<file path="config.mk">
export PLATFORM = asap7
export DESIGN_NAME = instruction_issue_controller
export DESIGN_NICKNAME = d
export VERILOG_FILES = /design/src/rtl/instruction_issue_controller.sv
export SDC_FILE = /design/constraint.sdc
export NUM_CORES = 1
export LEC_CHECK = 0
export BUFFER_PORTS_ARGS = -buffer_cell BUFx2_ASAP7_75t_R
export CAP_MARGIN = 10
export CELL_PAD_IN_SITES_DETAIL_PLACEMENT = 0
export CELL_PAD_IN_SITES_GLOBAL_PLACEMENT = 1
export CORE_ASPECT_RATIO = 0.5
export CORE_MARGIN = 1.2
export CORE_UTILIZATION = 44
export CORNER = BC
export CTS_BUF_LIST = BUFx8_ASAP7_75t_R
export DETAILED_ROUTE_END_ITERATION = 7
export PLACE_DENSITY_LB_ADDON = 0.05
export REMOVE_ABC_BUFFERS = 1
export SLEW_MARGIN = 25
export SYNTH_ARGS = -nofsm -noshare
export SYNTH_HDL_FRONTEND = slang
export SYNTH_SLANG_ARGS = --single-unit
export TNS_END_PERCENT = 20
</file>
<file path="constraint.sdc">
# times in ps, capacitances in fF
create_clock -name clk -period 190 [get_ports clk]
set_clock_uncertainty 5 [all_clocks]
set_input_delay 28.5 -clock clk [delete_from_list [all_inputs] [get_ports clk]]
set_output_delay 28.5 -clock clk [all_outputs]
set_load 10 [all_outputs]
</file>
<file path="src/rtl/instruction_issue_controller.sv">
// Buffers instruction words in a small FIFO and issues them one at a time to the core.
// Optional `ISSUE_TIMEOUT_EN adds a timeout on core_busy rising after start.
module instruction_issue_controller #(
  parameter int INSTR_W = 32,
  parameter int DEPTH   = 4,
  parameter int CNT_W   = 16,
  parameter int TIMEOUT = 8
) (
  input  logic                   clk,
  input  logic                   reset,
  input  logic                   in_valid,
  input  logic [INSTR_W-1:0]     in_instr,
  output logic                   in_ready,
  input  logic                   flush,
  input  logic                   core_busy,
  output logic [INSTR_W-1:0]     core_instr,
  output logic                   core_start,
  output logic [$clog2(DEPTH):0] fifo_count,
  output logic [CNT_W-1:0]       retired_count,
`ifdef ISSUE_TIMEOUT_EN
  output logic                   timeout_err,
`endif
  output logic                   idle
);

  localparam int PW = $clog2(DEPTH);
  localparam int CW = PW + 1;

  typedef enum logic [1:0] {S_IDLE, S_ISSUE, S_WAIT_BUSY, S_EXEC} state_t;

  state_t             r_state;
  state_t             w_next;
  logic [INSTR_W-1:0] r_mem [DEPTH];
  logic [PW-1:0]      r_wptr;
  logic [PW-1:0]      r_rptr;
  logic [CW-1:0]      r_count;
  logic [INSTR_W-1:0] r_core_instr;
  logic [CNT_W-1:0]   r_retired;
  logic               w_full;
  logic               w_push;
  logic               w_pop;
  logic               w_retire;
  logic               w_timeout;

  assign w_full        = (r_count == CW'(DEPTH));
  // Flush takes priority over both a push and an IDLE pop in the same cycle.
  assign w_push        = in_valid && !w_full && !flush;
  assign in_ready      = !w_full;
  assign fifo_count    = r_count;
  assign core_instr    = r_core_instr;
  assign retired_count = r_retired;
  assign idle          = (r_count == '0) && (r_state == S_IDLE);

  always_ff @(posedge clk) begin
    if (w_push) r_mem[r_wptr] <= in_instr;
  end

  always_ff @(posedge clk) begin
    if (reset) begin
      r_wptr  <= '0;
      r_rptr  <= '0;
      r_count <= '0;
    end else if (flush) begin
      r_rptr  <= r_wptr;
      r_count <= '0;
    end else begin
      if (w_push) r_wptr <= r_wptr + 1'b1;
      if (w_pop)  r_rptr <= r_rptr + 1'b1;
      case ({w_push, w_pop})
        2'b10:   r_count <= r_count + 1'b1;
        2'b01:   r_count <= r_count - 1'b1;
        default: r_count <= r_count;
      endcase
    end
  end

  always_ff @(posedge clk) begin
    if (reset) begin
      r_core_instr <= '0;
      r_retired    <= '0;
    end else begin
      if (w_pop)    r_core_instr <= r_mem[r_rptr];
      if (w_retire) r_retired    <= r_retired + 1'b1;
    end
  end

`ifdef ISSUE_TIMEOUT_EN
  localparam int TW = $clog2(TIMEOUT + 1);
  logic [TW-1:0] r_to_cnt;

  assign w_timeout = (r_state == S_WAIT_BUSY) && !core_busy &&
                     (r_to_cnt == TW'(TIMEOUT - 1));

  always_ff @(posedge clk) begin
    if (reset) begin
      r_to_cnt    <= '0;
      timeout_err <= 1'b0;
    end else begin
      if (r_state != S_WAIT_BUSY) r_to_cnt <= '0;
      else if (!core_busy)        r_to_cnt <= r_to_cnt + 1'b1;
      if (w_timeout) timeout_err <= 1'b1;
    end
  end
`else
  assign w_timeout = 1'b0;
`endif

  always_ff @(posedge clk) begin
    if (reset) r_state <= S_IDLE;
    else       r_state <= w_next;
  end

  always_comb begin
    w_next = r_state;
    case (r_state)
      S_IDLE:      if (w_pop) w_next = S_ISSUE;
      S_ISSUE:     w_next = S_WAIT_BUSY;
      S_WAIT_BUSY: begin
        if (core_busy)      w_next = S_EXEC;
        else if (w_timeout) w_next = S_IDLE;
      end
      S_EXEC:      if (!core_busy) w_next = S_IDLE;
      default:     w_next = S_IDLE;
    endcase
  end

  always_comb begin
    w_pop      = (r_state == S_IDLE) && (r_count != '0) && !core_busy && !flush;
    core_start = (r_state == S_ISSUE);
    w_retire   = (r_state == S_EXEC) && !core_busy;
  end

endmodule

</file>
# Word level (Yosys, flattened, before mapping)
# Memory sizes are Yosys's and may differ from the RTL's. A register that Yosys moved wholly into a read port is not among the register bits.
# Cells that the tools add are included.
[word_totals]
register_bits = 25
ramBits = 128
inputBits = 37
output_inout_bits = 54
word_cells = 48
memories = 1
[op_classes]
add_sub_neg = 5
n_eq_ne = 9
n_mux = 9
n_bitwise = 1
reduce_logical = 18
[memory_table]
columns = ["name", "words", "word_bits", "read_ports", "rd_ports_with_merged_regs", "wr", "line", "rtl"]
rows = [
  ["r_mem", 4, 32, 1, 1, 1, "33", "logic [INSTR_W-1:0] r_mem [DEPTH];"],
]
[op_table]
columns = ["operator", "count"]
rows = [
  ["$add 16x1->16 const B", 1],
  ["$mux 2", 5],
  ["$pmux 2 s4", 1],
  ["$logic_and 1x1->1", 7],
  ["$eq 2x2->1 const B", 3],
  ["$ne 2x2->1 const B", 3],
  ["$pmux 3 s2", 1],
  ["$add 2x1->2 const B", 2],
  ["$eq 2x1->1 const B", 2],
  ["$reduce_bool 2->1", 2],
  ["$add 3x1->3 const B", 1],
  ["$eq 3x3->1 const B", 1],
  ["$logic_not 1->1", 3],
  ["$logic_not 3->1", 1],
  ["$reduce_and 3->1", 1],
  ["$reduce_bool 3->1", 1],
  ["$sub 3x1->3 const B", 1],
  ["$logic_not 2->1", 1],
  ["$mux 1", 2],
  ["$reduce_and 2->1", 1],
  ["$reduce_or 2->1", 1],
  ["$not 1->1", 1],
]

# Logic depth before layout (Yosys ltp)
# Gate-level depths: netlist of the first run.
[logic_depth]
depth_word = 6
depth_mapped = 9
depth_no_buf = 5

# Worst setup path after synthesis of the first run
# Ideal clock, no wire load.
[synth_path]
kind = "register -> register"
start = "reg r_retired[0], in the netlist retired_count[0]"
end = "reg r_retired[15], in the netlist retired_count[15]"
setup_ps = 14.9
t_arrival_ps = 194.8
required_time_ps = 170.1
path_slack_ps = -24.8
stages_incl_launch_ff = 6
n_path_buf = 0
period_less_slack_ps = 214.8
path_cell_list = "DFFHQNx1 OR5x2 OR4x1 OR4x1 XNOR2x1 AND2x4"
[synth_between]
elab_chain_cells = 1
[synth_lines]
columns = ["item", "line", "rtl"]
rows = [
  ["from (decl)", "38", "logic [CNT_W-1:0] r_retired;"],
  ["from (signal assigned)", "83", "if (w_retire) r_retired <= r_retired + 1'b1;"],
  ["$add 16x1->16", "83", ""],
]
# Every way passes these cells.
# A chain may end at the register's enable or synchronous reset.

# Final worst setup path of the first run
[layout_path]
start = "reg r_count[1], in the netlist fifo_count[1]"
end = "mem r_mem[0][14]"
[layout_between]
elab_chain_cells = 6
[layout_lines]
columns = ["item", "line", "rtl"]
rows = [
  ["from (decl)", "36", "logic [CW-1:0] r_count;"],
  ["from (signal assigned)", "70", "2'b10: r_count <= r_count + 1'b1;"],
  ["from (signal assigned)", "71", "2'b01: r_count <= r_count - 1'b1;"],
  ["from (signal assigned)", "72", "default: r_count <= r_count;"],
  ["$eq 3x3->1", "45", "assign w_full = (r_count == CW'(DEPTH));"],
  ["$logic_not 1->1", "47", "assign w_push = in_valid && !w_full && !flush;"],
  ["$logic_and 1x1->1 (2 in a row)", "47", ""],
  ["$mux 1", "55", "if (w_push) r_mem[r_wptr] <= in_instr;"],
  ["$mux 1 (implied by the code)", "55", ""],
  ["to (decl)", "33", ""],
]
# Every way passes these cells.

==> results of run 1 <==
[cell families (layout without fill, tap and decap cells)]
logic type                Yosys count  in the layout  share of synthesized area
and+or+nand+nor                   289            289                      0.219
xor gates and xnor gates            9              9                     0.0126
DFF                               185            185                      0.457
buffers and inverters             156            351                     0.0806
AOI/OAI and AO/OA                 242            242                      0.231
[cell type report]
type	instances	area (sq um)
clock buffer	23	4.02
clock inverter	9	0.948
fill	1428	120
inverter	92	4.07
multi-input combinational	540	55.8
sequential	185	54.0
tap	84	2.45
timing repair buffer	227	20.5
[per-stage QoR]
stage                     TNS (ps)  area (sq um)  instances  utilization  power [uW]
after floorplan             -26062           112        817            -        2850
after global placement       -1307           128       1050        0.488        2950
after detailed placement     -1375           128       1050        0.488        2950
after CTS                     -472           139       1147        0.530        4080
after global routing         -1475           142       1160        0.541        4220
final                         -834           142       1160        0.541        4100
[state kept, by name, summed over array words and instances (netlist names)]
register / count
core_instr: 32
r_state: 2
retired_count: 16
r_mem: 128
r_rptr: 2
fifo_count: 3
r_wptr: 2
[repair_timing]
action	CTS	global route
hold endpoints to repair	129	5
pin swaps	15	22
hold buffers	58	5
gates resized for setup	33	37
gates cloned	2	6
setup endpoints to repair	163	173
setup buffers	5	3
[metal layers]
layer	track usage	vias to the layer above	routed length (um)
M1	-	3275	-
M4	0.0230	81	175
M2	0.200	4433	1110
M7	0	-	0
M6	0	0	0
M3	0.142	376	1020
M5	0.0286	0	80
[worst max-delay path, cell delays in order (launching register included)]
cell      delay, ps
DFFHQNx1         38
BUFx3            18
NAND2x2           9
OA211x2          33
AND3x4           36
BUFx3            24
NOR2x1           10
AO21x1           16
[power by group through the flow]
stage | combinational (uW) | clock, uW | sequential [uW]
6_report | 903 | 1120 | 2080
5_1_grt | 951 | 1180 | 2090
4_1_cts | 882 | 1130 | 2070
3_5_place_dp | 842 | 0 | 2110
3_3_place_gp | 838 | 0 | 2110
2_1_floorplan | 737 | 0 | 2110
[worst paths after layout]
kind | endpoint | slack, ps
worst max-delay path | r_mem[0][14] | -10
worst max register to register | r_mem[0][14] | -10
worst min register to register | r_mem[1][8] | 40
worst min-delay path | r_mem[2][16] | 2
[cells in the final DEF, fill, tap and decap left out, types with 8 or more instances in the layout]
| cell type | netlist | layout |
|---|---|---|
| BUFx12f | 0 | 8 |
| OA211x2 | 65 | 65 |
| OA21x2 | 67 | 67 |
| AOI211x1 | 32 | 32 |
| NOR2x2 | 0 | 13 |
| NAND2x1 | 105 | 103 |
| BUFx3 | 6 | 43 |
| DFFHQNx1 | 185 | 183 |
| AND2x2 | 41 | 41 |
| BUFx8 | 0 | 23 |
| AND3x1 | 19 | 17 |
| AO21x1 | 66 | 66 |
| NOR2x1 | 67 | 54 |
| OR3x1 | 38 | 38 |
| INVx1 | 92 | 90 |
| BUFx2 | 48 | 149 |
| BUFx6f | 10 | 23 |
==> reports/results.ini, run 1 <==
[sta]
hold_violations = 0
post-route-period-util = 1.05
min_period_ps = 200
worst_slack_ps = -10.2
slew_viol_final = 0
hold_ws_ps = 1.65
clock.fmax_mhz = 5000
rsz0062_at_grt = true
tightestPinTransition_ps = 73.3
finalSetupViolations = 154
slew_headroom = 0.771

[pwr]
p_switching_uw = 1090
intPower_uw = 3010
p_leak_uw = 0.0964
clkPwrFrac = 0.272
switching_share = 0.266
p_per_area_nw_per_um2 = 28900
power_frac_seq = 0.507
ir_drop_uv = 9280
combPwrFrac = 0.221

[floorplan]
start_util = 0.450
rows = 42
io-pin-count = 91
die_y_um = 14.0
die-area_sq_um = 357
core_area_sq_um = 262
die_width_um = 25.6

[global_route]
grt_start_max_net_pins = 37
grt.total_usage = 0.0800
first_global_vias = 7225
grt_pass1_wl_um = 3610
grt.overflow.total = 0

[place]
place_congestion = 0.534
dp_slack_ps = -20.7
port_buffers = 90
dpl.hpwl_um = 1480

[critical_path]
cp.arrival_ps = 242
required_ps = 232
crit_fanout = 10
reg2regPathDepth = 7
worstSetupEndpointType = flop
cp-start-kind = flop
rr_startpoint = fifo_count[1]
crit_type = reg2reg
cp-startpoint = fifo_count[1]

[status]
violations = setup timing
status = finished with violations

[clock_network]
cts_sinks = 185
cts_buffers = 17
root_buffer = BUFx8
cts.clk_slew.worst_paths_ps = 15
cts_tree = built
clock_path_buffers = 2
htreeDepth = 4
clock_latency_ps = 51

[logic_synthesis]
syn_inst = 881
yosys.area.top_type = DFFHQNx1
ys_seq_area_frac = 0.457
synth_top_area_share = 0.457
ys_top_cells_by_area = DFFHQNx1 46%, NAND2x1 7.8%, OA211x2 6.4%
ys_seq_elements = 185
syn_area_per_cell_sq_um = 0.134
synth-async-reset-ratio = 0
syn-cell-area_sq_um = 118
synth.most_common_cell = DFFHQNx1
ys_warn_count = 1
dominantRegCellSynth = DFFHQNx1
yosys-top-cells-count = 185 x DFFHQNx1, 105 x NAND2x1, 92 x INVx1, 67 x NOR2x1, 67 x OA21x2
netlist-cell-type-count = 30

[routing]
drc = 0
via_count = 8165
via_per_inst = 7.04
wl_per_cell_um = 2.05
first_iter_violations = 164
dr.pass1.iters = 4
finalWirelength_um = 2380
drtAntennaViolNets = 0

[min_path]
hp-class = in2reg
hold_depth = 3
hold_start = in_instr[16]

[cells_and_area]
layout-drive-gt1-share = 0.441
diodes = 0
nets = 1100
syn_to_final_growth_pct = 20.2

[flow_run]
cap_viol_max_count = 0

Power figures use the tool's default switching activity.
==> inputs of run 2 (changes only) <==
Settings changed: CORE_UTILIZATION 44 to 25.
==> run 2 against run 1 <==
The flow still finishes with violations (setup timing). Clock power hardly changed. Routed wire length up 17%. Non-clock buffer count rose by 29. Highest routed layer unchanged. Cell area grew 2.6%. Sequential power about the same. Critical path depth is 1 lower. Die area grew 65%. Sequential share of layout area is 0.97 points lower. Power decreased by 0.27%. Worst hold slack better by 2.0 ps.
==> reports/results.ini, run 2 (synthesis gave the netlist of run 1 again) <==
[status]
status = finished with violations
violations = setup timing

[critical_path]
cp-start-kind = flop
cp.arrival_ps = 232
crit_slowest_cell = DFFHQNx1
crit_type = reg2reg
path_cells = BUFx3, OA211x2, NAND3x2, BUFx3, BUFx12f, OA21x2
crit_family = buffers and inverters
path_buf_inv = 3
crit_fanout = 15
crit_path_max_incr_delay_ps = 43
crit_top_cell = BUFx3
worstSetupEndpointType = flop
required_ps = 227

[cells_and_area]
final_cell_mix = 183 x DFFHQNx1, 161 x BUFx2, 105 x NAND2x1
largest_reg_flops = 128
layout_commonest_cell = DFFHQNx1
regMostFlops = r_mem
layout-drive-gt1-share = 0.440
syn_to_final_growth_pct = 23.3
diodes = 0
nets = 1129

[floorplan]
die-area_sq_um = 588
rows = 56
start_util = 0.254
die_y_um = 17.8
die_width_um = 33.1
core_area_sq_um = 464
io-pin-count = 91

[pwr]
p_per_area_nw_per_um2 = 28100
p_leak_uw = 0.0997
ir_drop_uv = 6410

[sta]
clock.fmax_mhz = 5140
slew_headroom = 0.841
rsz0062_at_grt = true
setup_tns_ps = -83.3
min_period_ps = 195
tightestPinTransition_ps = 50.8
finalSetupViolations = 48
slew_viol_final = 0
post-route-period-util = 1.02
worst_slack_ps = -4.59
hold_violations = 0

[min_path]
hp-class = in2reg

[place]
dpl.hpwl_um = 1820
port_buffers = 90
dp_slack_ps = -19.6
place_congestion = 0.517

[clock_network]
cts.clk_slew.worst_paths_ps = 16
htreeDepth = 4
cts_buffers = 17
cts_sinks = 185
clock_latency_ps = 50
clock_path_buffers = 2
root_buffer = BUFx8
cts_tree = built

[global_route]
first_global_vias = 7641
grt.total_usage = 0.0565
grt_pass1_wl_um = 4170
grt_start_max_net_pins = 37
grt.overflow.total = 0

[flow_run]
cap_viol_max_count = 0

[routing]
via_count = 8191
wl_per_cell_um = 2.25
dr.pass1.iters = 4
drtAntennaViolNets = 0
first_iter_violations = 149
finalWirelength_um = 2800
via_per_inst = 6.58
drc = 0

-- run 2: cell types whose count changed in the layout (fill, tap and decap cells not counted), sizes merged --
cell     change
BUF         +26
CKINVDC      +2
-- run 2: power breakdown --
part / internal (uW) / switching (uW) / total, uW / leakage [uW]
Sequential: 1880 / 178 / 2060 / 0.0276
Clock: 516 / 600 / 1120 / 0.00386
Combinational: 546 / 362 / 908 / 0.0682
Total: 2950 / 1140 / 4080 / 0.0997
-- run 2: what timing repair did --
action	4_1_cts	5_1_grt
resized for setup	27	20
hold buffers	75	0
gates cloned	1	4
pin swaps	8	15
hold endpoints to repair	130	0
setup buffers	8	5
endpoints found under the setup margin	124	154
-- run 2: cell type report --
type                            instances  area (sq um)
Clock buffer                           20          3.50
Tap cell                              141          4.11
Clock inverter                         11          1.68
Multi-Input combinational cell        540          54.9
Fill cell                            2234           318
Timing Repair Buffer                  256          23.3
Sequential cell                       185          54.0
Inverter                               92          4.07
-- run 2: worst reg2reg max path, stage by stage, from the launching register on --
cell,delay [ps]
DFFHQNx1,43
BUFx3,17
OA211x2,33
NAND3x2,28
BUFx3,21
BUFx12f,16
OA21x2,23
-- run 2: final timing paths --
kind	start	endpoint	slack (ps)	depth (start not counted)
max reg2reg	fifo_count[2]	r_mem[3][5]	-5	6
max	fifo_count[2]	r_mem[3][5]	-5	6
min reg2reg	r_mem[1][5]	r_mem[1][5]	40	2
min	in_instr[14]	r_mem[1][14]	4	3
-- run 2: metrics by stage --
stage               utilization  instance area, sq um  instances  power (uW)  hold slack (ps)
finish                    0.314                   146       1245        4080             3.65
global route              0.314                   146       1245        4220            0.617
CTS                       0.310                   144       1237        4110           0.0396
detailed placement        0.283                   131       1122        2970             37.1
global placement          0.283                   131       1122        2970             37.0
floorplan                     -                   112        817        2850             19.8
-- run 2: metal layers --
layer	wire length [um]	share of wire	GRT usage
M7	0	0	0
M6	0	0	0
M5	80	0.029	0.0146
M4	122	0.044	0.0179
M3	1250	0.45	0.106
M2	1350	0.48	0.137
==> inputs of run 3 (changes only) <==
Settings changed: BUFFER_PORTS_ARGS -buffer_cell BUFx2_ASAP7_75t_R to -buffer_cell BUFx4_ASAP7_75t_R, GPL_TIMING_DRIVEN from default to 0.
Clock period 190 ps to 230 ps, I/O delays scaled along.
==> run 3 against run 2 <==
The flow still finishes with violations (setup timing). Clock power is 21% lower. Critical endpoint is now core_instr[28]. Register-to-register slack better by 4 ps. Cell count is 7.8% lower. Combinational power is 19% lower. Non-clock buffer count is 100 lower. Critical path depth is 1 lower. Largest cell class unchanged.
==> reports/results.ini, run 3 (synthesis gave the netlist of run 1 again) <==
[status]
status = finished with violations
violations = setup timing

[cells_and_area]
fillCellCount = 2107
final_cell_mix = 180 x DFFHQNx1, 104 x NAND2x1, 89 x INVx1, 89 x BUFx4
nets = 1032
register_area_sq_um = 54.0
layout-drive-gt1-share = 0.390
regMostFlops = r_mem
fin_util = 0.303
largest_reg_flops = 128
final_cell_area_sq_um = 140
layout_commonest_cell = DFFHQNx1
multiInputGateArea_sq_um = 55.2
syn_to_final_growth_pct = 19.0
diodes = 0

[routing]
finalWirelength_um = 2760
first_iter_violations = 142
drtAntennaViolNets = 0
dr.pass1.iters = 4
dr_wl_m4_um = 134
wl_per_cell_um = 2.41
drc = 0
via_count = 7797
via_per_inst = 6.79
m3WireLength_um = 1250
wl_m2_um = 1290

[critical_path]
crit_slowest_cell = DFFHQNx3
reg2regPathDepth = 5
cp.arrival_ps = 275
cp-startpoint = r_rptr[1]
r2r_end = core_instr[28]
endpoint = core_instr[28]
path_buf_inv = 2
required_ps = 274
cp-start-kind = flop
reg2reg_slack_ps = -0.4
rr_startpoint = r_rptr[1]
worstSetupEndpointType = flop
crit_type = reg2reg
path_cells = BUFx16f, BUFx16f, OA211x2, OR3x1, OA211x2
crit_family = flip-flops
crit_path_max_incr_delay_ps = 73
crit_fanout = 27
path_depth = 5

[floorplan]
rows = 56
start_util = 0.254
io-pin-count = 91
die_width_um = 33.1
die_y_um = 17.8
core_area_sq_um = 464
die-area_sq_um = 588

[clock_network]
htreeDepth = 4
cts.clk_slew.worst_paths_ps = 17
clock_path_buffers = 2
clock_latency_ps = 51
cts_sinks = 185
root_buffer = BUFx8
cts_buffers = 17
cts_tree = built

[sta]
slew_viol_final = 0
hold_violations = 0
rsz0062_at_grt = true
min_period_ps = 230
worst_slack_ps = -0.399
post-route-period-util = 1.00
tightestPinTransition_ps = 85.8
finalSetupViolations = 1
slew_headroom = 0.732
clock.fmax_mhz = 4340
hold_ws_ps = 9.55

[global_route]
grt.total_usage = 0.0576
grt.overflow.total = 0
grt_start_max_net_pins = 41
grt_pass1_wl_um = 4180
first_global_vias = 7398

[min_path]
hp-class = in2reg

[pwr]
clkPwrFrac = 0.267
switching_share = 0.282
p_per_area_nw_per_um2 = 23700
power_frac_seq = 0.512
intPower_uw = 2390
ir_drop_uv = 4830
combPwrFrac = 0.222
p_leak_uw = 0.0942
p_switching_uw = 938

[flow_run]
cap_viol_max_count = 0

[place]
dpl.hpwl_um = 1650
port_buffers = 90
place_congestion = 0.501
place_area_sq_um = 131

[run 3: power by group through the flow]
stage               Combinational [uW]  Clock, uW  Sequential (uW)
global route                       778        946             1720
global placement                   704          0             1760
finish                             738        888             1700
CTS                                740        909             1710
floorplan                          609          0             1750
detailed placement                 710          0             1750
[run 3: layer usage]
metal	track usage	vias to the layer above	share of wire
M1	-	3146	-
M2	0.139	4304	0.47
M3	0.110	261	0.45
M4	0.0181	86	0.048
M5	0.0150	0	0.030
M6	0	0	0
M7	0	-	0
[run 3: worst min-delay path by stage]
stage                             from            to  slack (ps)  cells past startpoint
final                     in_instr[27]  r_mem[0][27]          10                      3
after global routing      in_instr[27]  r_mem[0][27]           5                      3
after CTS                 in_instr[27]  r_mem[0][27]           4                      3
after detailed placement  r_mem[1][18]  r_mem[1][18]          40                      2
after global placement    r_mem[1][10]  r_mem[1][10]          40                      2
after floorplan                  reset    r_state[0]          26                      1
[run 3: worst reg2reg max path: cells and delay by family (launching register included)]
kind | cells | stage delay, ps
AOI/OAI and AO/OA | 2 | 73
buffers and inverters | 2 | 59
DFF | 1 | 73
and+or+nand+nor | 1 | 20
[run 3: cell type report]
class | instances | share of cell area
Clock inverter | 13 | 0.00987
Clock buffer | 18 | 0.0224
Multi-Input combinational cell | 542 | 0.393
Inverter | 92 | 0.0313
Timing Repair inverter | 1 | 0.000623
Sequential cell | 185 | 0.385
Tap cell | 141 | 0.0293
Timing Repair Buffer | 156 | 0.128
[run 3: timing repair]
| action | CTS | global route |
|---|---|---|
| endpoints found under the hold margin | 129 | 0 |
| cloned | 3 | 0 |
| setup buffers | 11 | 6 |
| pin swaps | 3 | 9 |
| endpoints found under the setup margin | 132 | 95 |
| hold buffers | 34 | 0 |
| gates resized for setup | 12 | 8 |
[run 3: per-stage QoR]
stage / power (uW) / instances / TNS, ps / worst slack, ps
after floorplan: 2360 / 817 / -19312 / -272
after CTS: 3350 / 1142 / -124 / -10.5
after detailed placement: 2460 / 1063 / -6065 / -106
after global routing: 3440 / 1148 / -102 / -10.2
final: 3330 / 1148 / -0.399 / -0.399
after global placement: 2470 / 1048 / -34354 / -480
